===== config.mk =====
export PLATFORM = ihp-sg13g2
export DESIGN_NAME = io_pio_irq_ctrl
export DESIGN_NICKNAME = d
export VERILOG_FILES = /design/src/rtl/io_pio_irq_ctrl_pkg.sv /design/src/rtl/io_pio_debounce.sv /design/src/rtl/io_pio_irq_ctrl.sv
export SDC_FILE = /design/constraint.sdc
export NUM_CORES = 1
export LEC_CHECK = 0
export ABC_AREA = 1
export BUFFER_PORTS_ARGS = -buffer_cell sg13g2_buf_2
export CORE_MARGIN = 25
export CORE_UTILIZATION = 34
export CTS_BUF_LIST = sg13g2_buf_8
export DETAILED_ROUTE_END_ITERATION = 7
export GPL_ROUTABILITY_DRIVEN = 0
export GPL_TIMING_DRIVEN = 0
export HOLD_SLACK_MARGIN = 0.1
export PLACE_DENSITY_LB_ADDON = 0.3
export SLEW_MARGIN = 0
export SYNTH_ARGS = -nofsm -noshare
export SYNTH_HDL_FRONTEND = slang
export SYNTH_HIERARCHICAL = 1
export SYNTH_SLANG_ARGS = --single-unit

===== constraint.sdc =====
create_clock -name clk -period 3.45 [get_ports clk]
set_clock_uncertainty 0.1 [all_clocks]
set_input_delay 0.69 -clock clk [delete_from_list [all_inputs] [get_ports clk]]
set_output_delay 0.69 -clock clk [all_outputs]
set_load 0.05 [all_outputs]

===== src/rtl/io_pio_irq_ctrl_pkg.sv =====
// Shared definitions for the PIO edge/interrupt controller: register word indices and STATUS bit positions.
// Latency: n/a (constants and a decode helper only).
// Backpressure: n/a.
package io_pio_irq_ctrl_pkg;

  localparam logic [5:0] REG_LEVEL   = 6'd0;
  localparam logic [5:0] REG_PENDING = 6'd1;
  localparam logic [5:0] REG_MASK    = 6'd2;
  localparam logic [5:0] REG_RISE_EN = 6'd3;
  localparam logic [5:0] REG_FALL_EN = 6'd4;
  localparam logic [5:0] REG_STATUS  = 6'd5;

  localparam int STATUS_IRQ_BIT = 0;
  localparam int STATUS_DB_BIT  = 1;

  // True when a bus write targets the given word index.
  function automatic logic reg_wr(input logic we, input logic [5:0] word, input logic [5:0] idx);
    return we && (word == idx);
  endfunction

endpackage


===== src/rtl/io_pio_debounce.sv =====
// Per-bit debouncer: a shared prescaler ticks every DB_DIV cycles; out follows in after 3 agreeing tick samples.
// Latency: 3*DB_DIV + 2 cycles worst case from a stable input to out.
// Backpressure: none; free-running, always accepts its input.
module io_pio_debounce #(
  parameter int WIDTH  = 8,
  parameter int DB_DIV = 50000
) (
  input  logic             clk,
  input  logic             reset,
  input  logic [WIDTH-1:0] in,
  output logic [WIDTH-1:0] out
);

  localparam int CW = (DB_DIV > 1) ? $clog2(DB_DIV) : 1;
  localparam logic [CW-1:0] LAST = CW'(DB_DIV - 1);

  logic [CW-1:0]    cnt;
  logic             tick;
  logic [WIDTH-1:0] h0;
  logic [WIDTH-1:0] h1;
  logic [WIDTH-1:0] agree;

  assign tick  = (cnt == LAST);
  assign agree = ~(in ^ h0) & ~(in ^ h1);

  // Free-running prescaler, wraps at DB_DIV-1 and emits a single-cycle tick.
  always_ff @(posedge clk or posedge reset) begin
    if (reset) cnt <= '0;
    else if (tick) cnt <= '0;
    else cnt <= cnt + 1'b1;
  end

  // On each tick shift the sample history; a bit only moves when the new sample matches both older ones.
  always_ff @(posedge clk or posedge reset) begin
    if (reset) begin
      h0  <= '0;
      h1  <= '0;
      out <= '0;
    end else if (tick) begin
      h1  <= h0;
      h0  <= in;
      out <= (agree & in) | (~agree & out);
    end
  end

endmodule


===== src/rtl/io_pio_irq_ctrl.sv =====
// PIO edge-event/interrupt controller: sync (+optional debounce, macro IO_PIO_IRQ_DEBOUNCE_EN), edge latch, W1C pending, masked level irq.
// Latency: pio change -> PENDING on 3rd edge, irq on 4th (no debounce); register writes visible next cycle; reads zero latency.
// Backpressure: none; one single-cycle bus write per cycle, reads have no side effects.
module io_pio_irq_ctrl
  import io_pio_irq_ctrl_pkg::*;
#(
  parameter int WIDTH  = 8,
  parameter int DB_DIV = 50000
) (
  input  logic             clk,
  input  logic             reset,
  input  logic [7:0]       addr,
  input  logic             we,
  input  logic [31:0]      datain,
  output logic [31:0]      dataout,
  input  logic [WIDTH-1:0] pio,
  output logic             irq
);

  logic [5:0]       word;
  logic [WIDTH-1:0] wdat;
  logic [WIDTH-1:0] sync1;
  logic [WIDTH-1:0] sync2;
  logic [WIDTH-1:0] flt;
  logic [WIDTH-1:0] prev;
  logic [WIDTH-1:0] pending;
  logic [WIDTH-1:0] mask;
  logic [WIDTH-1:0] rise_en;
  logic [WIDTH-1:0] fall_en;
  logic [WIDTH-1:0] set_ev;
  logic [WIDTH-1:0] clr;
  logic [WIDTH-1:0] rdv;
  logic             unused_bits;

  assign word        = addr[7:2];
  assign wdat        = datain[WIDTH-1:0];
  assign unused_bits = ^{addr[1:0], datain};

  // Two-flop synchronizer for the raw asynchronous inputs.
  always_ff @(posedge clk or posedge reset) begin
    if (reset) begin
      sync1 <= '0;
      sync2 <= '0;
    end else begin
      sync1 <= pio;
      sync2 <= sync1;
    end
  end

`ifdef IO_PIO_IRQ_DEBOUNCE_EN
  localparam logic DB_PRESENT = 1'b1;

  io_pio_debounce #(
    .WIDTH  (WIDTH),
    .DB_DIV (DB_DIV)
  ) u_debounce (
    .clk   (clk),
    .reset (reset),
    .in    (sync2),
    .out   (flt)
  );
`else
  localparam logic DB_PRESENT = 1'b0;

  assign flt = sync2;
`endif

  // One-cycle delayed filtered level for edge detection; reset to 0 so inputs high at reset yield one rise.
  always_ff @(posedge clk or posedge reset) begin
    if (reset) prev <= '0;
    else prev <= flt;
  end

  assign set_ev = (flt & ~prev & rise_en) | (~flt & prev & fall_en);
  assign clr    = reg_wr(we, word, REG_PENDING) ? wdat : '0;

  // Control registers; in PENDING a new event beats a same-cycle W1C clear.
  always_ff @(posedge clk or posedge reset) begin
    if (reset) begin
      pending <= '0;
      mask    <= '0;
      rise_en <= '0;
      fall_en <= '0;
    end else begin
      pending <= (pending & ~clr) | set_ev;
      if (reg_wr(we, word, REG_MASK))    mask    <= wdat;
      if (reg_wr(we, word, REG_RISE_EN)) rise_en <= wdat;
      if (reg_wr(we, word, REG_FALL_EN)) fall_en <= wdat;
    end
  end

  // Registered interrupt level from unmasked pending events.
  always_ff @(posedge clk or posedge reset) begin
    if (reset) irq <= 1'b0;
    else irq <= |(pending & mask);
  end

  // Read mux; unimplemented words and bits above WIDTH read as zero.
  always_comb begin
    rdv     = '0;
    dataout = '0;
    case (word)
      REG_LEVEL:   rdv = flt;
      REG_PENDING: rdv = pending;
      REG_MASK:    rdv = mask;
      REG_RISE_EN: rdv = rise_en;
      REG_FALL_EN: rdv = fall_en;
      default:     rdv = '0;
    endcase
    dataout[WIDTH-1:0] = rdv;
    if (word == REG_STATUS) begin
      dataout[STATUS_IRQ_BIT] = irq;
      dataout[STATUS_DB_BIT]  = DB_PRESENT;
    end
  end

endmodule


==> results of run 1 <==
-- per-layer routing --
metal,up-vias,track usage (%),wire length [um]
Metal1,1280,-,-
Metal2,1056,13.1,5880
Metal3,60,9.02,5100
Metal4,0,0.155,438
Metal5,-,0,0
-- stage by stage --
step	power [W]	setup WS (ns)	hold slack [ns]	cell area (um^2)
floorplan	0.00107	1.21	0.0836	5190
global placement	0.00111	0.977	0.0840	5480
detailed placement	0.00111	0.685	0.0842	5630
CTS	0.00168	0.681	0.140	6200
global route	0.00173	0.568	0.150	6200
finish	0.00168	0.669	0.133	6200
-- report_power, final --
part | switching (W) | internal (W)
combinational | 0.0000998 | 0.0000505
sequential | 0.0000226 | 0.000941
clock | 0.000199 | 0.000363
total | 0.000322 | 0.00135
-- final cells by class --
type                    instances  share of cell area [%]
inverters                      34                    3.39
plain buffers                  34                    4.68
clock inverters                 7                   0.614
clock buffers                  17                    6.47
tie cells                      24                    2.81
multi-input cells             206                    27.8
flip-flops and latches         57                    45.0
repair buffers                 61                    9.25
-- path summary, 6_finish.rpt --
kind                                     endpoint          startpoint  cells after the start  slack [ns]
max                                    dataout[0]             addr[2]                     12        0.67
max in group asynchronous  rise_en[5]$_DFFE_PP0P_               reset                      5        2.02
max reg2reg                      flt[3]$_DFF_PP0_  sync1[3]$_DFF_PP0_                      1        2.70
min reg2reg                     prev[5]$_DFF_PP0_    flt[5]$_DFF_PP0_                      0        0.13
min in group asynchronous    pending[1]$_DFF_PP0_               reset                      4        0.89
min                             prev[5]$_DFF_PP0_    flt[5]$_DFF_PP0_                      0        0.13
-- state kept, by name (all words and copies together) (netlist names) --
register / flops
fall_en: 8
flt: 8
irq: 1
mask: 8
pending: 8
prev: 8
rise_en: 8
sync1: 8
-- cells in the mapped netlist, drive strengths merged --
| library cell | instances |
|---|---|
| dfrbpq | 57 |
| nor2 | 25 |
| nand4 | 18 |
| inv | 34 |
| tielo | 1 |
| nand2b | 8 |
| o21ai | 18 |
| nor3 | 20 |
| nand3 | 4 |
| a21oi | 8 |
| nor2b | 3 |
| buf | 34 |
| nand2 | 100 |
| a221oi | 2 |
-- kinds of logic (layout without fill, tap and decap cells) --
group / Yosys count / count (layout)
flip-flops: 57 / 57
AND/OR/NAND/NOR: 178 / 178
buffers and inverters: 68 / 153
other: 1 / 24
AO/OA/AOI/OAI: 28 / 28
-- repair_timing --
action,4_1_cts,5_1_grt
hold buffers,8,0
setup buffers,0,0
endpoints found under the hold margin,8,0
resized for setup,0,0
==> results.md, run 1 <==
- Slew Limit Fails: 0
- Yosys reg bits: 57
- Outcome: finished with violations
- Largest family of logic cells by synthesized area: simple AND/OR/NAND/NOR gates
- Total negative slack: 0 ns
- Leak: ~520 nW
- CTS tree: built
- Final setup vio count: 0
- Nets: a little under 500
- Synthesized instance count: approximately 330
- Simple-gate portion of the synthesized area: between 20 and 30%
- Number of global-route vias before repair: approximately 2500
- Startpoint types: input port
- FP Rows: 31
- XOR/XNOR Fraction of Synth Area: 0%
- Final Util: approximately 44%
- WL final: between 10000 and 15000 um
- Failing checks: fanout limit
- Slew @ Worst Pin: around 0.28 ns
- Avg Cell Area, Syn: approximately 15 um^2
- Setup crit end kind: primary output
- CP max FO: 8
- Leading cell type in the layout, fill and taps excluded: nand2_1
- Area Overhead vs Synth: 23.5%
- Period minus WS final: between 2 and 3 ns
- Ranking of synthesized cells by area: dfrbpq_1 56%, nand2_1 14%, buf_1 4.2%
- Worst path cell trace: buf_2 -> buf_8 -> buf_1 -> inv_2 -> buf_1 -> buf_1 -> nor3_1 -> nand3_1 -> nand2_1 -> nor2_1 -> nand2_1 -> buf_2
- Final ANT Viol Nets: 0
- Clock Tree Buf Depth: 2
- Port bufs: 32
- Synth cell types: 22
- Share of post-route cells with drive strength above 1: ~15%
- Highest Clock Rate: around 360 MHz
- Via density: 5.45
- Worst hold path type: flip-flop to flip-flop
- CTS sink cnt: 57
- H-tree levels: 4
- DR iter-0 viols: 211
- Initial antenna violation count: 0
- CTS Buf Count: 17
- Fin crit share: 80.6%
- Initial Util: ~35%
- Sum of buffers and inverters on the critical path: 7
- Non-filler cells, final: between 400 and 500
- Yosys warns: 3
- Area share of the largest cell type after synthesis: 55.6%
- CP Class: input port to primary output
- Crit path top cell by count: buf_1
- Worst path slowest cell: buf_1
- First-pass GRT wire length: 17100 um
- Worst slew margin: 88.7%
- Commonest cells after routing, fill and taps aside: 100 x nand2_1, 57 x dfrbpq_1, 50 x buf_1
- Storage cell area: 2790 um^2
- DRT Pass-1 Iters: 4
- Core Box Area: roughly 14000 um^2
- Largest net degree at the start of global routing: 17
- Worst-Skew Late Latency: between 0.2 and 0.25 ns
- Seq/Total Area, Yosys: around 56%
- Gr usage total: under 10%
- Post-Synthesis Cell Area: roughly 5000 um^2
- Top-Level Pins: 84
- Synth area leader: dfrbpq_1
- Max Cap Viol: 0
- RSZ-0062 raised after global routing: no
- Tap Count: 0
- Final Hold Fails: 0
- Post-route DRC: 0
- Worst EP required: approximately 2.7 ns
- Worst path arrival time: 1.99 ns
- Die Area: slightly below 30000 um^2
- Slowest Stage Delay on Critical Path: approximately 0.21 ns
- WL/cell: 26.0 um
- Post-synthesis compound-gate area fraction: ~5.3%
- Number of inserted diodes: 0
- Routed via count: approximately 2400
- Die height: roughly 170 um
- Area of the multi-input gates: around 1700 um^2
- Clock Tree Root: buf_8
- Power Density: 270 nW/um^2
- DP HPWL: 8570 um
- Worst path top cell family by delay: buffers and inverters
- Fillers: a little over 900
- Die W: 172 um
- Global route total overflow: 0
- Worst vdd ir: roughly 0.0043 V
- Dpl cells: ~410
- Proportion of synthesized area in mux cells: 0%
- Clock-pin slew on the worst setup and hold paths: ~0.030 ns
- Max-fanout violation count: 1
No activity file was read; power rests on OpenSTA's default activity.
==> run 2: changes to the inputs <==
--- a/config.mk
+++ b/config.mk
@@ -5,7 +5,7 @@
 export SDC_FILE = /design/constraint.sdc
 export NUM_CORES = 1
 export LEC_CHECK = 0
-export ABC_AREA = 1
+export ABC_AREA = 0
 export BUFFER_PORTS_ARGS = -buffer_cell sg13g2_buf_2
 export CORE_MARGIN = 25
 export CORE_UTILIZATION = 34
==> constraint.sdc (replaced) <==
create_clock -name clk -period 2.7 [get_ports clk]
set_clock_uncertainty 0.1 [all_clocks]
set_input_delay 0.54 -clock clk [delete_from_list [all_inputs] [get_ports clk]]
set_output_delay 0.54 -clock clk [all_outputs]
set_load 0.05 [all_outputs]
==> results.md, run 2 <==
- Fin worst setup slack: 0.235 ns
- Power Density: 379 nW/um^2
- Yosys warns: 3
- Final ANT Viol Nets: 0
- Power Total: 0.00222 W
- Post-Synthesis Cell Area: approximately 4700 um^2
- Clock Tree Root: buf_8
- Port bufs: 32
- Max-fanout violation count: 1
- Nets: 380
- Area Overhead vs Synth: 24.5%
- CP max FO: 8
- Failing checks: fanout limit
- Slew Limit Fails: 0
- CP Class: input port to primary output
- Fin crit share: between 90% and 100%
- Worst hold path type: flip-flop to flip-flop
- Ranking of synthesized cells by area: dfrbpq_1 59%, mux2_1 12%, nand2_1 5.4%
- Outcome: finished with violations
- Die height: around 170 um
- H-tree levels: 4
- Synth Flop Type: dfrbpq_1
- Area share of the largest cell type after synthesis: about three fifths
- Worst path arrival time: roughly 1.8 ns
- Synthesized instance count: between 200 and 250
- Via density: roughly 5.4
- First-pass GRT wire length: about 14000 um
- Core Box Area: around 13000 um^2
- Initial Util: 35.4%
- Final Hold Fails: 0
- Setup crit end kind: primary output
- Number of global-route vias before repair: about 2000
- CTS sink cnt: 57
- Avg Cell Area, Syn: between 20 and 25 um^2
- Number of inserted diodes: 0
- Die Area: approximately 28000 um^2
- CTS Buf Count: 17
- Top-count cell post-synth: dfrbpq_1
- Routed via count: between 1500 and 2000
- Worst vdd ir: ~0.0032 V
- Commonest cells after routing, fill and taps aside: 57 x dfrbpq_1, 46 x buf_1, 35 x nand2_1
- Dpl cells: between 300 and 400
- Yosys reg bits: 57
- Period minus WS final: 2.47 ns
- Leading cell type in the layout, fill and taps excluded: dfrbpq_1
- DRT Pass-1 Iters: 4
- Synth area leader: dfrbpq_1
- Highest Clock Rate: 406 MHz
- Worst slew margin: roughly four fifths
- RSZ-0062 raised after global routing: no
- Worst-Skew Late Latency: roughly 0.22 ns
- Initial antenna violation count: 0
- DR iter-0 viols: 60
- FP Rows: 30
- Clock-pin slew on the worst setup and hold paths: around 0.030 ns
- Clock Tree Buf Depth: 2
- WL final: ~9200 um
- Seq/Total Area, Yosys: around 59%
- Total negative slack: 0 ns
- Worst EP required: roughly 2.1 ns
- DP HPWL: roughly 7000 um
- Non-filler cells, final: about 330
- Gr usage total: under 10%
- Global route total overflow: 0
- Leak: a little under 500 nW
- Top-Level Pins: between 80 and 90
- Pre-CTS setup slack: 0.163 ns
- Slew @ Worst Pin: 0.489 ns
- Final setup vio count: 0
- Max Cap Viol: 0
- Tap Count: 0
- WL/cell: around 28 um
- CTS tree: built
- Synth cell count leaders: 57 x dfrbpq_1, 35 x nand2_1, 32 x mux2_1
- Post-route DRC: 0
- Largest net degree at the start of global routing: 17
- Startpoint types: input port
- Die W: between 150 and 200 um
- Synth cell types: 22
- Final Util: approximately 44%
- Share of post-route cells with drive strength above 1: ~17%
==> run 2: cell count changes after synthesis, sizes merged, moves of 14 or more <==
cell and delta:
inv -30, mux2 +32, nand2 -64, nand3b +14, nand4 -16, nor2 -24
nor3 -18
==> run 2: cell families (layout without fill, tap and decap cells) <==
logic type      count (synthesis)  count (layout)  synth area share [%]
mux                            32              32                  12.4
other cells                     1              24                 0.154
simple gates                   67              67                  13.8
buf+inv                        36             117                  6.06
compound gates                 37              37                  8.25
flops                          57              57                  59.4
==> run 2: what timing repair did <==
action / CTS / global route
hold buffers: 8 / 0
setup buffers: 0 / 0
resized for setup: 0 / 0
endpoints found under the hold margin: 8 / 0
==> run 2: final timing paths <==
path / cells past startpoint / start / end / slack (ns)
max: 8 / addr[4] / dataout[6] / 0.23
min in group asynchronous: 4 / reset / rise_en[6]$_DFFE_PP0P_ / 0.78
min: 0 / flt[5]$_DFF_PP0_ / prev[5]$_DFF_PP0_ / 0.13
max in group asynchronous: 5 / reset / flt[6]$_DFF_PP0_ / 1.44
min reg2reg: 0 / flt[5]$_DFF_PP0_ / prev[5]$_DFF_PP0_ / 0.13
max reg2reg: 1 / sync1[7]$_DFF_PP0_ / flt[7]$_DFF_PP0_ / 1.96
==> run 2: routing by layer <==
layer / global-route usage, % / routed length, um / vias up
Metal1: - / - / 1009
Metal3: 7.96 / 4210 / 14
Metal5: 0 / 0 / -
Metal4: 0 / 72 / 0
Metal2: 11.1 / 4950 / 788
==> run 2: worst max-delay path: stages <==
cell and delay, ns:
buf_8 0.06, buf_1 0.15, or3_1 0.18, buf_4 0.09
nor4_2 0.38, a22oi_1 0.17, o21ai_1 0.08, buf_2 0.18
==> run 2: layout make-up <==
class / count / area, um^2
Sequential cell: 57 / 2790
Clock buffer: 17 / 401
Buffer: 32 / 263
Clock inverter: 7 / 38.1
Fill cell: 807 / 7430
Inverter: 4 / 21.8
Multi-Input combinational cell: 136 / 1620
Tie cell: 24 / 174
Timing Repair Buffer: 57 / 544
==> run 2: power by group <==
part	internal, W	switching [W]	total (W)
Sequential	0.00126	0.0000490	0.00130
Combinational	0.0000933	0.000112	0.000205
Clock	0.000464	0.000243	0.000708
==> run 2: stage by stage <==
stage | hold slack (ns) | instance area [um^2]
final | 0.128 | 5850
after detailed placement | 0.0842 | 5280
after global routing | 0.131 | 5850
after floorplan | 0.0836 | 4870
after CTS | 0.131 | 5850
after global placement | 0.0838 | 5160
==> run 3: changes to the inputs <==
--- a/config.mk
+++ b/config.mk
@@ -14,7 +14,6 @@
 export GPL_ROUTABILITY_DRIVEN = 0
 export GPL_TIMING_DRIVEN = 0
 export HOLD_SLACK_MARGIN = 0.1
-export PLACE_DENSITY_LB_ADDON = 0.3
 export SLEW_MARGIN = 0
 export SYNTH_ARGS = -nofsm -noshare
 export SYNTH_HDL_FRONTEND = slang
==> results.md, run 3 (synthesis results as in run 2) <==
- Outcome: finished with violations
- Failing checks: fanout limit
- Worst path slowest cell: nor4_2
- Startpoint types: input port
- Final ANT Viol Nets: 0
- Die height: 168 um
- RSZ-0062 raised after global routing: no
- Highest Clock Rate: between 300 and 400 MHz
- Clock-pin slew on the worst setup and hold paths: around 0.030 ns
- Via density: about 5.6
- CTS tree: built
- Setup crit end kind: primary output
- DRT Pass-1 Iters: 4
- Sum of buffers and inverters on the critical path: 4
- Leak: between 400 and 500 nW
- Dpl cells: roughly 300
- Top-Level Pins: 84
- FP Rows: 30
- Slew Limit Fails: 0
- CP max FO: 8
- Final Hold Fails: 0
- Global route total overflow: 0
- Routed via count: ~1900
- WL final: between 9000 and 10000 um
- Power Density: roughly 380 nW/um^2
- Largest net degree at the start of global routing: 17
- Initial Util: 35.4%
- H-tree levels: 4
- Max Cap Viol: 0
- Initial antenna violation count: 0
- Worst vdd ir: approximately 0.0077 V
- Power Total: 0.00222 W
- Share of post-route cells with drive strength above 1: 17.1%
- Clock Tree Buf Depth: 2
- Number of inserted diodes: 0
- Worst hold path type: flip-flop to flip-flop
- Tap Count: 0
- Period minus WS final: roughly 2.5 ns
- Max-fanout violation count: 1
- Number of global-route vias before repair: 2034
- Slowest Stage Delay on Critical Path: between 0.4 and 0.5 ns
- Area Overhead vs Synth: 24.5%
- CTS Buf Count: 17
- Die Area: 28100 um^2
- First-pass GRT wire length: between 10000 and 15000 um
- Worst path top cell family by delay: simple AND/OR/NAND/NOR gates
- Post-route DRC: 0
- Total negative slack: 0 ns
- Setup bufs post-CTS: 0
- Core Box Area: approximately 13000 um^2
- Worst path arrival time: 1.87 ns
- Final setup vio count: 0
- Slew @ Worst Pin: between 0.5 and 0.6 ns
- Leading cell type in the layout, fill and taps excluded: dfrbpq_1
- Worst EP required: 2.06 ns
- Port bufs: 32
- CTS sink cnt: 57
- Fin crit share: between 90 and 100%
- Worst-Skew Late Latency: about 0.22 ns
- Nets: 380
- Clock Tree Root: buf_8
- Gr usage total: 4.77%
- DR iter-0 viols: between 100 and 150
- DP HPWL: between 7000 and 8000 um
- Die W: roughly 170 um
- Worst slew margin: ~78%
- WL/cell: between 20 and 30 um
- CP Class: input port to primary output
- Worst path cell trace: buf_8 -> buf_1 -> or3_1 -> buf_4 -> nor4_2 -> a22oi_1 -> o21ai_1 -> buf_2
- Non-filler cells, final: between 300 and 400
- Commonest cells after routing, fill and taps aside: 57 x dfrbpq_1, 46 x buf_1, 35 x nand2_1
## run 3: cell counts in the layout (fill, tap and decap cells not counted)
No cell type changed its count.
## run 3: layer usage
metal / global-route usage, % / wire (um) / share of wire [%]
Metal2: 11.4 / 5000 / 53
Metal3: 8.06 / 4260 / 45
Metal4: 0.0159 / 118 / 1.3
Metal5: 0 / 0 / 0
## run 3: final timing paths
kind	end	slack [ns]	cells after the start	from
worst max-delay path	dataout[6]	0.19	8	addr[4]
worst min-delay path	prev[3]$_DFF_PP0_	0.13	0	flt[3]$_DFF_PP0_
worst max register to register	flt[1]$_DFF_PP0_	1.95	1	sync1[1]$_DFF_PP0_
worst min register to register	prev[3]$_DFF_PP0_	0.13	0	flt[3]$_DFF_PP0_
max in group asynchronous	prev[4]$_DFF_PP0_	1.32	5	reset
min in group asynchronous	sync1[3]$_DFF_PP0_	0.60	3	reset
## run 3: stage by stage
step	setup slack [ns]	utilization, %	hold slack [ns]	area (um^2)
finish	0.192	44.1	0.130	5850
global route	0.0724	44.1	0.138	5850
CTS	0.196	44.1	0.133	5850
detailed placement	0.198	39.8	0.0842	5280
global placement	0.327	38.8	0.0846	5160
floorplan	0.625	-	0.0836	4870
## run 3: cell type report
class                           count  area [um^2]
Clock inverter                      7         38.1
Tie cell                           24          174
Sequential cell                    57         2790
Multi-Input combinational cell    136         1620
Buffer                             32          263
Clock buffer                       17          401
Fill cell                         798         7430
Timing Repair Buffer               57          544
Inverter                            4         21.8
## run 3: power by group
part / internal, W / switching (W)
clock: 0.000464 / 0.000250
combinational: 0.0000933 / 0.000113
sequential: 0.00126 / 0.0000489
total: 0.00181 / 0.000412
## run 3: what timing repair did
item | 4_1_cts | 5_1_grt
hold buffers | 8 | 0
hold endpoints to repair | 8 | 0
resized for setup | 0 | 0
